[src/rtl/change_dispenser.sv]
// change_dispenser: pays change greedily as quarters, dimes, nickels,
// one coin at a time, tracking the stock of each coin tube.
//
// Ports:
//   clk, rst_n        clock, async active-low reset
//   req_valid/ready   change request handshake (ready only in IDLE)
//   req_amount        change to pay, cents
//   refill_valid/coin add one coin: 00 nickel, 01 dime, 10 quarter
//   eject_q/d/n       coin eject strobes, at most one high
//   busy, done        busy outside IDLE, done pulses at end of payout
//   shortfall         unpaid remainder, updated with done
//   q/d/n_count       tube stock
module change_dispenser #(
  parameter int AMT_W      = 9,
  parameter int CNT_W      = 8,
  parameter int INIT_COUNT = 10,
  parameter int PULSE_CYC  = 2,
  parameter int GAP_CYC    = 1
) (
  input  logic             clk,
  input  logic             rst_n,
  input  logic             req_valid,
  input  logic [AMT_W-1:0] req_amount,
  output logic             req_ready,
  input  logic             refill_valid,
  input  logic [1:0]       refill_coin,
  output logic             eject_q,
  output logic             eject_d,
  output logic             eject_n,
  output logic             busy,
  output logic             done,
  output logic [AMT_W-1:0] shortfall,
  output logic [CNT_W-1:0] q_count,
  output logic [CNT_W-1:0] d_count,
  output logic [CNT_W-1:0] n_count
);

  localparam int TMAX =
    (PULSE_CYC > GAP_CYC) ? PULSE_CYC : GAP_CYC;
  localparam int TW =
    (TMAX > 1) ? $clog2(TMAX) : 1;

  localparam logic [TW-1:0] P_LD =
    TW'(PULSE_CYC - 1);
  localparam logic [TW-1:0] G_LD =
    TW'((GAP_CYC > 0) ? GAP_CYC - 1 : 0);

  localparam logic [CNT_W-1:0] C_INIT =
    CNT_W'(INIT_COUNT);
  localparam logic [CNT_W-1:0] C_MAX = '1;

  localparam logic [AMT_W-1:0] V_Q = AMT_W'(25);
  localparam logic [AMT_W-1:0] V_D = AMT_W'(10);
  localparam logic [AMT_W-1:0] V_N = AMT_W'(5);

  typedef enum logic [2:0] {
    S_IDLE,
    S_SELECT,
    S_EJECT,
    S_GAP,
    S_DONE
  } state_t;

  state_t           r_state;
  logic [AMT_W-1:0] r_rem;
  logic [AMT_W-1:0] r_short;
  logic [TW-1:0]    r_tmr;
  logic             r_done;
  logic             r_busy;
  logic             r_ready;
  logic             r_ej_q;
  logic             r_ej_d;
  logic             r_ej_n;
  logic [CNT_W-1:0] r_q;
  logic [CNT_W-1:0] r_d;
  logic [CNT_W-1:0] r_n;

  logic             w_sel;
  logic             w_can_q;
  logic             w_can_d;
  logic             w_can_n;
  logic             w_pick_q;
  logic             w_pick_d;
  logic             w_pick_n;
  logic             w_pick;
  logic [AMT_W-1:0] w_val;
  logic             w_ref_q;
  logic             w_ref_d;
  logic             w_ref_n;

  assign w_sel   = (r_state == S_SELECT);
  assign w_can_q = (r_rem >= V_Q) && (r_q != '0);
  assign w_can_d = (r_rem >= V_D) && (r_d != '0);
  assign w_can_n = (r_rem >= V_N) && (r_n != '0);

  // Largest coin first; no backtracking.
  assign w_pick_q = w_sel && w_can_q;
  assign w_pick_d = w_sel && !w_can_q && w_can_d;
  assign w_pick_n = w_sel && !w_can_q && !w_can_d
                    && w_can_n;
  assign w_pick   = w_pick_q | w_pick_d | w_pick_n;

  always_comb begin
    w_val = '0;
    unique case (1'b1)
      w_pick_q: w_val = V_Q;
      w_pick_d: w_val = V_D;
      w_pick_n: w_val = V_N;
      default:  w_val = '0;
    endcase
  end

  assign w_ref_q = refill_valid
                   && (refill_coin == 2'b10);
  assign w_ref_d = refill_valid
                   && (refill_coin == 2'b01);
  assign w_ref_n = refill_valid
                   && (refill_coin == 2'b00);

  // A refill and a payout of the same tube in one
  // cycle cancel out.
  function automatic logic [CNT_W-1:0] f_next(
    input logic [CNT_W-1:0] c,
    input logic             inc,
    input logic             dec
  );
    logic [CNT_W-1:0] n;
    n = c;
    if (inc && !dec && (c != C_MAX))
      n = c + 1'b1;
    else if (dec && !inc)
      n = c - 1'b1;
    return n;
  endfunction

  always_ff @(posedge clk or negedge rst_n) begin
    if (!rst_n) begin
      r_q <= C_INIT;
      r_d <= C_INIT;
      r_n <= C_INIT;
    end else begin
      r_q <= f_next(r_q, w_ref_q, w_pick_q);
      r_d <= f_next(r_d, w_ref_d, w_pick_d);
      r_n <= f_next(r_n, w_ref_n, w_pick_n);
    end
  end

  always_ff @(posedge clk or negedge rst_n) begin
    if (!rst_n) begin
      r_state <= S_IDLE;
      r_rem   <= '0;
      r_short <= '0;
      r_tmr   <= '0;
      r_done  <= 1'b0;
      r_busy  <= 1'b0;
      r_ready <= 1'b1;
      r_ej_q  <= 1'b0;
      r_ej_d  <= 1'b0;
      r_ej_n  <= 1'b0;
    end else begin
      r_done <= 1'b0;
      unique case (r_state)
        S_IDLE: begin
          if (req_valid) begin
            r_rem   <= req_amount;
            r_busy  <= 1'b1;
            r_ready <= 1'b0;
            r_state <= S_SELECT;
          end
        end
        S_SELECT: begin
          if (w_pick) begin
            r_rem   <= r_rem - w_val;
            r_ej_q  <= w_pick_q;
            r_ej_d  <= w_pick_d;
            r_ej_n  <= w_pick_n;
            r_tmr   <= P_LD;
            r_state <= S_EJECT;
          end else begin
            r_short <= r_rem;
            r_done  <= 1'b1;
            r_state <= S_DONE;
          end
        end
        S_EJECT: begin
          if (r_tmr == '0) begin
            r_ej_q <= 1'b0;
            r_ej_d <= 1'b0;
            r_ej_n <= 1'b0;
            if (GAP_CYC == 0) begin
              r_state <= S_SELECT;
            end else begin
              r_tmr   <= G_LD;
              r_state <= S_GAP;
            end
          end else begin
            r_tmr <= r_tmr - 1'b1;
          end
        end
        S_GAP: begin
          if (r_tmr == '0)
            r_state <= S_SELECT;
          else
            r_tmr <= r_tmr - 1'b1;
        end
        S_DONE: begin
          r_busy  <= 1'b0;
          r_ready <= 1'b1;
          r_state <= S_IDLE;
        end
        default: begin
          r_busy  <= 1'b0;
          r_ready <= 1'b1;
          r_state <= S_IDLE;
        end
      endcase
    end
  end

  assign req_ready = r_ready;
  assign busy      = r_busy;
  assign done      = r_done;
  assign shortfall = r_short;
  assign eject_q   = r_ej_q;
  assign eject_d   = r_ej_d;
  assign eject_n   = r_ej_n;
  assign q_count   = r_q;
  assign d_count   = r_d;
  assign n_count   = r_n;

endmodule

[config.mk]
export PLATFORM = ihp-sg13g2
export DESIGN_NAME = change_dispenser
export DESIGN_NICKNAME = d
export VERILOG_FILES = /design/src/rtl/change_dispenser.sv
export SDC_FILE = /design/constraint.sdc
export NUM_CORES = 1
export LEC_CHECK = 0
export ABC_AREA = 1
export BUFFER_PORTS_ARGS = -buffer_cell sg13g2_buf_2
export CORE_MARGIN = 20
export CORE_UTILIZATION = 52
export DETAILED_ROUTE_END_ITERATION = 10
export GPL_ROUTABILITY_DRIVEN = 0
export PLACE_DENSITY = 0.81
export SKIP_CTS_REPAIR_TIMING = 1
export SYNTH_ARGS = -nofsm -noshare
export SYNTH_HDL_FRONTEND = slang
export SYNTH_SLANG_ARGS = --single-unit
export TNS_END_PERCENT = 50
[constraint.sdc]
create_clock -name clk -period 1.7 [get_ports clk]
set_input_delay 0.34 -clock clk [delete_from_list [all_inputs] [get_ports clk]]
set_output_delay 0.34 -clock clk [all_outputs]
set_load 0.02 [all_outputs]
# After elaboration in Yosys (flattened, before gate mapping)
# Index checks and enable logic that the tools add are counted.
totals:
  register_bits: 52
  elab_cells: 118
  input_bits: 15
op_classes:
  n_reduce_logical: 47
  addsub: 8
  eq_ne: 12
  bitwise: 4
  n_mux: 31
  magnitude_cmp: 3
op_table:
  columns: ["cell", "count"]
  rows:
  - ["$mux W8", 6]
  - ["$add A8 B1 Y8 const B", 3]
  - ["$ne A8 B8 Y1 const B", 3]
  - ["$reduce_bool A8 Y1", 3]
  - ["$sub A8 B1 Y8 const B", 3]
  - ["$logic_and A1 B1 Y1", 20]
  - ["$mux W9", 2]
  - ["$pmux W9 S2", 1]
  - ["$pmux W5 S3", 1]
  - ["$mux W3", 4]
  - ["$pmux W1 S2", 6]
  - ["$pmux W3 S4", 1]
  - ["$reduce_bool A2 Y1", 6]
  - ["$mux W1", 10]
  - ["$ge A9 B3 Y1 const B", 1]
  - ["$ge A9 B4 Y1 const B", 1]
  - ["$ge A9 B5 Y1 const B", 1]
  - ["$reduce_and A3 Y1", 3]
  - ["$sub A9 B5 Y9", 1]
  - ["$logic_not A1 Y1", 8]
  - ["$eq A3 B2 Y1 const B", 2]
  - ["$ne A2 B2 Y1 const B", 3]
  - ["$reduce_and A2 Y1", 3]
  - ["$eq A3 B1 Y1 const B", 1]
  - ["other kinds (10)", 12]

# Longest topological paths before layout
# Gate-level depths: netlist (run 1).
depth:
  depth_word: 10
  mapped_depth: 21
  mapped_depth_nobuf: 21

# Worst setup path after synthesis (run 1)
# No wires, ideal clock.
synth_path:
  kind: "reg2reg"
  from: "reg r_state[0]"
  to: "reg r_q[7] (netlist: q_count[7])"
  arrival_ps: 1530
  path_stages_with_launch: 18
  path_buffers: 2
  synth_period_minus_slack_ps: 1657
  setup_ps: 127
  setup_slack_ps: 43
  path_cell_list: "dfrbpq_1 > buf_8 > inv_8 > nor3_2 > nand3_1 > buf_2 > nand2_2 > inv_4 > nor2_1 > a21oi_2 > nor2_2 > nor2_2 > nand2b_1 > nand2_2 > a21oi_2 > nand2b_2 > o21ai_1 > xnor2_1"
synth_via:
  elab_chain_len: 6
  word_cells_on_any_way: 8
  classes_between: "1 x eq/ne; 1 x mux; 6 x reduce/logical"
synth_rtl:
  columns: ["element", "line", "text"]
  rows:
  - ["start: declaration", "64", "state_t r_state;"]
  - ["start signal: assignment", "150", "r_state <= S_IDLE;"]
  - ["start signal: assignment", "168", "r_state <= S_SELECT;"]
  - ["start signal: assignment", "178", "r_state <= S_EJECT;"]
  - ["$eq A3 B1 Y1 *", "91", "assign w_sel = (r_state == S_SELECT);"]
  - ["$logic_and A1 B1 Y1 *", "97", "assign w_pick_q = w_sel && w_can_q;"]
  - ["$logic_not A1 Y1", "129", "if (inc && !dec && (c != C_MAX))"]
  - ["$logic_and A1 B1 Y1 (2 in a row)", "129", null]
  - ["$mux W8 or $reduce_bool A2 Y1 (tied branches)", null, null]
  - ["end signal: assignment", "142", "r_q <= f_next(r_q, w_ref_q, w_pick_q);"]
  - ["end: declaration", "74", "logic [CNT_W-1:0] r_q;"]
# Mark *: on every way between the ends. The rest lies on a longest branch, timed or not.
# A chain may end at the register's enable or synchronous reset.

# Final worst setup path (run 1)
layout_path:
  from: "reg r_rem[6]"
  to: "reg r_n[7] (netlist: n_count[7])"
layout_via:
  elab_chain_len: 10
  word_cells_on_any_way: 17
  classes_between: "3 x order compare; 1 x mux; 13 x reduce/logical"
layout_rtl:
  columns: ["element", "line", "text"]
  rows:
  - ["start: declaration", "65", "logic [AMT_W-1:0] r_rem;"]
  - ["start signal: assignment", "165", "r_rem <= req_amount;"]
  - ["start signal: assignment", "173", "r_rem <= r_rem - w_val;"]
  - ["$ge A9 B5 Y1", "92", "assign w_can_q = (r_rem >= V_Q) && (r_q != '0);"]
  - ["$logic_and A1 B1 Y1", "92", null]
  - ["$logic_not A1 Y1", "99", "assign w_pick_n = w_sel && !w_can_q && !w_can_d"]
  - ["$logic_and A1 B1 Y1 (2 in a row)", "99", null]
  - ["$logic_and A1 B1 Y1 *", "100", "&& w_can_n;"]
  - ["$logic_not A1 Y1", "129", null]
  - ["$logic_and A1 B1 Y1 (2 in a row)", "129", null]
  - ["$mux W8 or $reduce_bool A2 Y1 (tied branches)", null, null]
  - ["end signal: assignment", "144", "r_n <= f_next(r_n, w_ref_n, w_pick_n);"]
  - ["end: declaration", "76", "logic [CNT_W-1:0] r_n;"]
# Marked as above.

==> results of run 1 <==
## cells in the final DEF, fill, tap and decap left out
cell type   n
a22oi_1     6
and2_1      1
buf_1      92
nor3_1      5
nand3_1    15
dfrbpq_2    8
xor2_1      3
nor4_2      1
xnor2_1    27
nand3b_1    2
inv_2       3
nor4_1      2
nor2_1     37
nand2b_2    1
buf_8       3
mux2_1      2
nor3_2      2
nor2b_1     4
nand2_2    35
a21o_1      5
a21oi_2     8
nor2_2     20
a21oi_1    17
inv_4       2
buf_2      60
dfrbpq_1   44
buf_4      10
o21ai_1    47
nand2b_1   11
nor2b_2     2
nand4_1     3
and3_1      1
nand2_1    65
inv_8       2
inv_1      58
## worst max-delay path: stages (launching register included)
cell      delay, ns
dfrbpq_2       0.20
nor2_2         0.09
nand2_2        0.07
buf_2          0.09
nor2b_2        0.07
nand2_2        0.06
nand2_2        0.04
nor2_2         0.04
nand2_2        0.07
buf_1          0.09
nand2_2        0.09
xnor2_1        0.15
nor2_1         0.10
nand3_1        0.14
nand2_2        0.06
nand2_2        0.06
nand3_1        0.06
nand2_1        0.05
nand2_1        0.04
nand3_1        0.06
nand2_1        0.04
## cell type report
cell class,count,area (um2)
Clock buffer,9,131
Clock inverter,4,21.8
Fill cell,551,3390
Inverter,61,374
Multi-Input combinational cell,322,3150
Sequential cell,52,2560
Timing Repair Buffer,156,1300
## metal layers
layer | GRT usage (%) | part of all wire [%]
Metal2 | 18.9 | 53
Metal3 | 11.7 | 42
Metal4 | 0 | 4.9
Metal5 | 0 | 0
## cells by family (layout without fill, tap and decap cells)
group                     after synthesis  after routing  share of synthesized area, %
xor gates and xnor gates               30             30                          7.23
and+or+nand+nor                       207            207                          28.3
AOI/OAI and AO/OA                      83             83                          13.3
DFF                                    52             52                          42.3
buffers and inverters                  72            230                          8.23
muxes                                   2              2                         0.603
## power breakdown
| group | switching [mW] | internal [mW] |
|---|---|---|
| registers | 0.250 | 2.50 |
| logic | 2.09 | 1.50 |
| clock network | 0.263 | 0.203 |
## stage by stage
step,area (um2),setup TNS [ns]
after detailed placement,6900,-0.537
final,7540,-0.419
after global placement,6900,-0.0150
after global routing,7540,-2.39
after floorplan,6020,0
after CTS,7050,-0.652
## state kept, by name (all words and copies together), names as in the netlist
name       cells
n_count        8
r_state        3
shortfall      9
req_ready      1
q_count        8
eject_d        1
eject_q        1
r_rem          9
eject_n        1
r_tmr          1
busy           1
d_count        8
done           1
## worst paths after layout
path | slack, ns | depth (start not counted) | start | end
min | 0.29 | 2 | shortfall[2]$_DFFE_PN0P_ | shortfall[2]$_DFFE_PN0P_
max | -0.1 | 20 | r_rem[6]$_DFFE_PN0P_ | n_count[7]$_DFFE_PN0P_
max in group asynchronous | 0.87 | 3 | rst_n | r_rem[5]$_DFFE_PN0P_
min reg2reg | 0.29 | 2 | shortfall[2]$_DFFE_PN0P_ | shortfall[2]$_DFFE_PN0P_
min in group asynchronous | 0.35 | 1 | rst_n | q_count[3]$_DFFE_PN1P_
max reg2reg | -0.1 | 20 | r_rem[6]$_DFFE_PN0P_ | n_count[7]$_DFFE_PN0P_
==> impl_metrics.ini, run 1 <==
[place]
portBuffers = 53
post-dp-hpwl_mm = 9.61
place_inst = 558
dp_slack_ns = -0.111

[layout]
nets = 617
syn2layout_area_growth_pct = 25.1
fin_cells = 604
drive_above_1_share_pct = 26.0
utilization_pct = 69.0
diodes = 0

[synthesis]
ys_types = 31
netlist_top_cells_area = dfrbpq_1 (42%), nand2_1 (10%), o21ai_1 (7.1%)
synth_top_area_share_pct = 42.3
synth_top_area_cell = dfrbpq_1
yosys-top-cells-count = nand2_1 (85), inv_1 (57), dfrbpq_1 (52)
yosysSeqAreaShare_pct = 42.3
synthesis.nets = 461
synth_seq_cells = 52
ys_warn_count = 1
synth_most_common_cell = nand2_1
syn_area_per_cell_um2 = 13.5
postSynthCellCount = 446
synth_ff_type = dfrbpq_1
synth_area_mm2 = 0.00602

[detailed_routing]
drcViolationCount = 0
drt_iter0_drc = 236
num_vias = 3373
metal2_length_mm = 6.70
wirelength_mm = 12.7
wl_metal4_um = 621
route.metal3.wl_mm = 5.37
first_pass_iters = 4
avgRoutedWirePerCell_um = 21.0
vias_per_cell = 5.58
drtAntennaViolNets = 0

[power]
powerDensity_mw_per_mm2 = 903
total_power_mw = 6.80
leakage_nw = 258
ir_worst_vdd_mv = 14.3

[clock_tree]
worstSkewPairLatency_ns = 0.23
htree_levels = 3
cts-buffers-inserted = 9
clockRootBuffer = buf_4
clockBufferDepth = 2
cts_tree = done
cts.sinks = 52
clk_pin_slew_ns = 0.05

[timing]
drv_slew = 0
worst_pin_slew_ns = 0.260
period_minus_slack_ns = 1.80
slew_headroom_pct = 89.6
hold_slack_ns = 0.294
finalCritPeriodShare_pct = 106
hold_viol_final = 0
drv_fanout = 0
setup_viol = 8
setup_ws_ns = -0.0965
max_freq_mhz = 557
clock_skew_ns = 0.00676
rsz0062_at_grt = yes

[floorplan]
core_mm2 = 0.0109
die_width_um = 148
dieArea_mm2 = 0.0218
fp.dieH_um = 148
num_tap_cells = 0
ioPinCount = 54
rows = 27
initial_core_util_pct = 55.1

[status]
failed_checks = negative setup slack
status = complete, but fails checks

[min_path]
hp-class = reg2reg

[grt]
grt_pass1_wl_mm = 18.9
grt_pass1_vias = 3190
grt_max_degree = 9
antenna_found_initial = 0
overflow = 0
grt_usage_pct = 7.43

[setup_path]
criticalPathCategory = reg2reg
crit_path_max_fanout = 5
crit_arrival_ns = 1.91
cp.required_ns = 1.81
endpoint_kind = flop
start_kind = flop

[flow_run]
cap_violations = 0
Note: power is estimated with default switching activity, not from simulation.
==> run 2: changes to the inputs <==
--- a/config.mk
+++ b/config.mk
@@ -12,6 +12,7 @@
 export DETAILED_ROUTE_END_ITERATION = 10
 export GPL_ROUTABILITY_DRIVEN = 0
 export PLACE_DENSITY = 0.81
+export SETUP_SLACK_MARGIN = 0.5
 export SKIP_CTS_REPAIR_TIMING = 1
 export SYNTH_ARGS = -nofsm -noshare
 export SYNTH_HDL_FRONTEND = slang
==> run 2 against run 1 <==
Compared with the run above:
- the flow still finishes with violations (negative setup slack)
- clock power grew 2%
- first-iteration DRC count grew 1.3%
- design area grew 4.1%
- flip-flop and latch count is the same
- combinational power grew 5%
- via count grew 2.8%
==> impl_metrics.ini, run 2 (synthesized netlist as in run 1, its figures left out) <==
[power]
ir_worst_vdd_mv = 14.1
leakage_nw = 243
powerDensity_mw_per_mm2 = 895

[grt]
overflow = 0
antenna_found_initial = 0
grt_usage_pct = 7.58
grt_pass1_wl_mm = 19.2
grt_pass1_vias = 3208
grt_max_degree = 9

[clock_tree]
worstSkewPairLatency_ns = 0.24
clockRootBuffer = buf_4
cts-buffers-inserted = 9
cts_tree = done
htree_levels = 3
clockBufferDepth = 2
clk_pin_slew_ns = 0.05
cts.sinks = 52

[floorplan]
ioPinCount = 54
die_width_um = 148
fp.dieH_um = 148
initial_core_util_pct = 55.1
core_mm2 = 0.0109
rows = 27
dieArea_mm2 = 0.0218
num_tap_cells = 0

[status]
failed_checks = negative setup slack
status = complete, but fails checks

[detailed_routing]
drtAntennaViolNets = 0
route.metal3.wl_mm = 5.35
metal2_length_mm = 7.11
wl_metal4_um = 642
drcViolationCount = 0
dr.max_layer_used = Metal4
first_pass_iters = 4
drt_iter0_drc = 239
vias_per_cell = 5.58
avgRoutedWirePerCell_um = 21.1
wirelength_mm = 13.1
num_vias = 3468

[setup_path]
cp_cell_sequence = nor2_2, nand2_2, nor2_2, nand2_2, a21oi_2, nand2_2, nand2_2, buf_1, buf_1, xnor2_1, nand4_1, nand2b_1, a22oi_1, xnor2_1
cp.required_ns = 1.83
start_kind = flop
crit_slowest_cell = nand4_1
criticalPathCategory = reg2reg
path_delay_family = simple AND/OR/NAND/NOR gates
crit_arrival_ns = 1.97
endpoint_kind = flop
crit_buf_inv = 2
crit_path_max_fanout = 4
critPathMostFrequentCell = nand2_2
max_stage_delay_ns = 0.24

[flow_run]
cap_violations = 0

[timing]
period_minus_slack_ns = 1.85
slew_headroom_pct = 90.2
drv_fanout = 0
clock_skew_ns = 0.00551
worst_pin_slew_ns = 0.246
setup_viol = 12
tns_ns = -0.730
rsz0062_at_grt = yes
finalCritPeriodShare_pct = 109
setup_ws_ns = -0.147
drv_slew = 0
hold_viol_final = 0
max_freq_mhz = 542

[layout]
drive_above_1_share_pct = 29.4
diodes = 0
mostFrequentLayoutCell = buf_1
fill_cells = 534
fin_cells = 622
final_cell_mix = buf_1 (96), buf_2 (65), nand2_1 (59), inv_1 (48)
syn2layout_area_growth_pct = 30.3
nets = 635

[place]
place_inst = 568
portBuffers = 53
post-dp-hpwl_mm = 9.92

[min_path]
hp-class = in2reg
## run 2: layout make-up
type / instances / area [um2] / area share [%]
clock buffer: 9 / 131 / 1.67
clock inverter: 4 / 21.8 / 0.278
inverter: 61 / 410 / 5.23
multi-input combinational: 322 / 3160 / 40.3
sequential: 52 / 2560 / 32.6
timing repair buffer: 174 / 1570 / 20.0
## run 2: path summary, 6_finish.rpt
path	startpoint	endpoint	slack [ns]	cells past startpoint
worst max-delay path	r_rem[6]$_DFFE_PN0P_	d_count[6]$_DFFE_PN0P_	-0.15	14
max in group asynchronous	rst_n	shortfall[5]$_DFFE_PN0P_	0.85	3
worst min register to register	shortfall[2]$_DFFE_PN0P_	shortfall[2]$_DFFE_PN0P_	0.30	2
worst max register to register	r_rem[6]$_DFFE_PN0P_	d_count[6]$_DFFE_PN0P_	-0.15	14
worst min-delay path	req_amount[8]	r_rem[8]$_DFFE_PN0P_	0.27	3
min in group asynchronous	rst_n	r_rem[2]$_DFFE_PN0P_	0.32	1
## run 2: metal layers
layer / vias to the layer above / track usage [%]
Metal5: - / 0
Metal4: 0 / 0
Metal3: 108 / 11.7
Metal2: 1545 / 19.6
Metal1: 1815 / -
## run 2: worst min-delay path, stage by stage
cell,delay (ns)
buf_2,0.06
nand2b_1,0.04
nand2_1,0.04
## run 2: stage by stage
step	util, %	hold slack [ns]	power, mW	cell area, um2	worst slack, ns
floorplan	-	0.265	5.00	6160	0.0527
global placement	64.8	0.278	5.91	7080	-0.00828
detailed placement	64.8	0.283	6.04	7080	-0.0831
CTS	66.2	0.257	6.52	7240	-0.0946
global route	71.8	0.249	7.49	7840	-0.268
finish	71.8	0.271	7.02	7840	-0.147
## run 2: power breakdown
part           internal [mW]  switching (mW)
combinational           1.65            2.12
sequential              2.50           0.276
clock                  0.202           0.269
total                   4.35            2.67
==> run 3: changes to the inputs <==
--- a/config.mk
+++ b/config.mk
@@ -8,10 +8,10 @@
 export ABC_AREA = 1
 export BUFFER_PORTS_ARGS = -buffer_cell sg13g2_buf_2
 export CORE_MARGIN = 20
-export CORE_UTILIZATION = 52
+export CORE_UTILIZATION = 62
 export DETAILED_ROUTE_END_ITERATION = 10
 export GPL_ROUTABILITY_DRIVEN = 0
-export PLACE_DENSITY = 0.81
+export PLACE_DENSITY = 0.9
 export SETUP_SLACK_MARGIN = 0.5
 export SKIP_CTS_REPAIR_TIMING = 1
 export SYNTH_ARGS = -nofsm -noshare
==> constraint.sdc (replaced) <==
create_clock -name clk -period 2.2 [get_ports clk]
set_input_delay 0.44 -clock clk [delete_from_list [all_inputs] [get_ports clk]]
set_output_delay 0.44 -clock clk [all_outputs]
set_load 0.02 [all_outputs]
==> run 3 against run 2 <==
Compared with the run above:
- the flow now finishes without violations
- clock power is 21% lower
- die area is 12% lower
- first-iteration DRC count up 32%
- fmax decreased by 3.7%
- design area down 7.3%
- cell count shrank 8.5%
- critical endpoint is now r_rem[5]$_DFFE_PN0P_
- largest cell class unchanged
==> impl_metrics.ini, run 3 (synthesized netlist as in run 1, its figures left out) <==
[status]
status = finished clean

[grt]
metal2_usage_pct = 22.4
antenna_found_initial = 0
grt_max_degree = 9
gr-max-usage-layer = Metal2
grt_pass1_vias = 2952
grtUsagemetal4_pct = 0.314
overflow = 0
grt_usage_pct = 8.20
grtUsagemetal3_pct = 11.5
grt_pass1_wl_mm = 18.2

[clock_tree]
cts_tree = done
clockBufferDepth = 2
clk_pin_slew_ns = 0.05
htree_levels = 3
cts-buffers-inserted = 9
worstSkewPairLatency_ns = 0.24
cts.sinks = 52
clockRootBuffer = buf_4

[setup_path]
start_kind = flop
crit_path_max_fanout = 6
cp.required_ns = 2.32
criticalPathCategory = reg2reg
crit_arrival_ns = 2.04
endpoint_kind = flop

[layout]
drive_above_1_share_pct = 28.6
design_area_mm2 = 0.00727
fin_cells = 569
final_cell_mix = nand2_1 (72), buf_2 (65), buf_1 (51), inv_1 (47), o21ai_1 (47)
diodes = 0
mostFrequentLayoutCell = nand2_1
syn2layout_area_growth_pct = 20.8
nets = 582

[floorplan]
ioPinCount = 54
rows = 25
core_mm2 = 0.00925
die_width_um = 139
fp.dieH_um = 139
initial_core_util_pct = 65.1
num_tap_cells = 0
dieArea_mm2 = 0.0192

[detailed_routing]
num_vias = 3435
vias_per_cell = 6.04
drtAntennaViolNets = 0
wirelength_mm = 13.4
drcViolationCount = 0
avgRoutedWirePerCell_um = 23.5
first_pass_iters = 5
drt_iter0_drc = 316

[timing]
finalCritPeriodShare_pct = 87.1
setup_viol = 0
drv_fanout = 0
clock_skew_ns = 0.00944
max_freq_mhz = 522
setup_ws_ns = 0.283
hold_viol_final = 0
drv_slew = 0
rsz0062_at_grt = yes
hold_slack_ns = 0.294
slew_headroom_pct = 86.8
worst_pin_slew_ns = 0.332
tns_ns = 0
period_minus_slack_ns = 1.92

[power]
powerDensity_mw_per_mm2 = 712
leakage_nw = 175
ir_worst_vdd_mv = 4.93

[flow_run]
cap_violations = 0

[place]
dp_slack_ns = 0.162
place_inst = 507
post-dp-hpwl_mm = 9.38
placed_cell_area_mm2 = 0.00651
portBuffers = 53

[min_path]
hp-class = reg2reg
run 3: stage by stage:
step                power [mW]  utilization [%]
floorplan                 3.78                -
global placement          4.29             70.4
detailed placement        4.39             70.4
CTS                       4.77             72.0
finish                    5.18             78.6
global route              5.49             78.6
run 3: cell type report:
| cell class | count | area [um2] |
|---|---|---|
| clock buffer | 9 | 131 |
| fill | 384 | 1980 |
| timing repair buffer | 121 | 1070 |
| clock inverter | 4 | 21.8 |
| multi-input combinational | 322 | 3100 |
| sequential | 52 | 2560 |
| inverter | 61 | 394 |
run 3: critical path, stage by stage (launching register included):
cell and delay [ns]:
dfrbpq_2 0.20, nor2_2 0.11, nand2_2 0.10, nor2_2 0.09
nand2_2 0.07, a21oi_2 0.11, nand2_2 0.10, buf_2 0.11
xnor2_1 0.11, nand2_1 0.09, nand2_2 0.04, nand2_2 0.05
nand2_2 0.05, nand2_2 0.05, nand3_1 0.06, nand2_2 0.13
nand2_2 0.08, nand2_2 0.05, o21ai_1 0.12, nand2_1 0.08
run 3: path summary, 6_finish.rpt:
kind                                       endpoint  depth (start not counted)                      from  slack [ns]
min in group asynchronous    n_count[0]$_DFFE_PN0P_                          1                     rst_n        0.43
max in group asynchronous  shortfall[5]$_DFFE_PN0P_                          3                     rst_n        1.22
min reg2reg                shortfall[5]$_DFFE_PN0P_                          2  shortfall[5]$_DFFE_PN0P_        0.29
max reg2reg                    r_rem[5]$_DFFE_PN0P_                         19      r_rem[6]$_DFFE_PN0P_        0.28
max                            r_rem[5]$_DFFE_PN0P_                         19      r_rem[6]$_DFFE_PN0P_        0.28
min                        shortfall[5]$_DFFE_PN0P_                          2  shortfall[5]$_DFFE_PN0P_        0.29
run 3: routing by layer:
| layer | vias to the layer above | routed length, um |
|---|---|---|
| Metal1 | 1708 | - |
| Metal2 | 1516 | 7190 |
| Metal3 | 209 | 4910 |
| Metal4 | 2 | 1300 |
| Metal5 | - | 4 |
run 3: power by group:
group | internal, mW | switching, mW | total (mW)
clock | 0.156 | 0.214 | 0.371
combinational | 1.06 | 1.54 | 2.61
sequential | 1.93 | 0.269 | 2.20
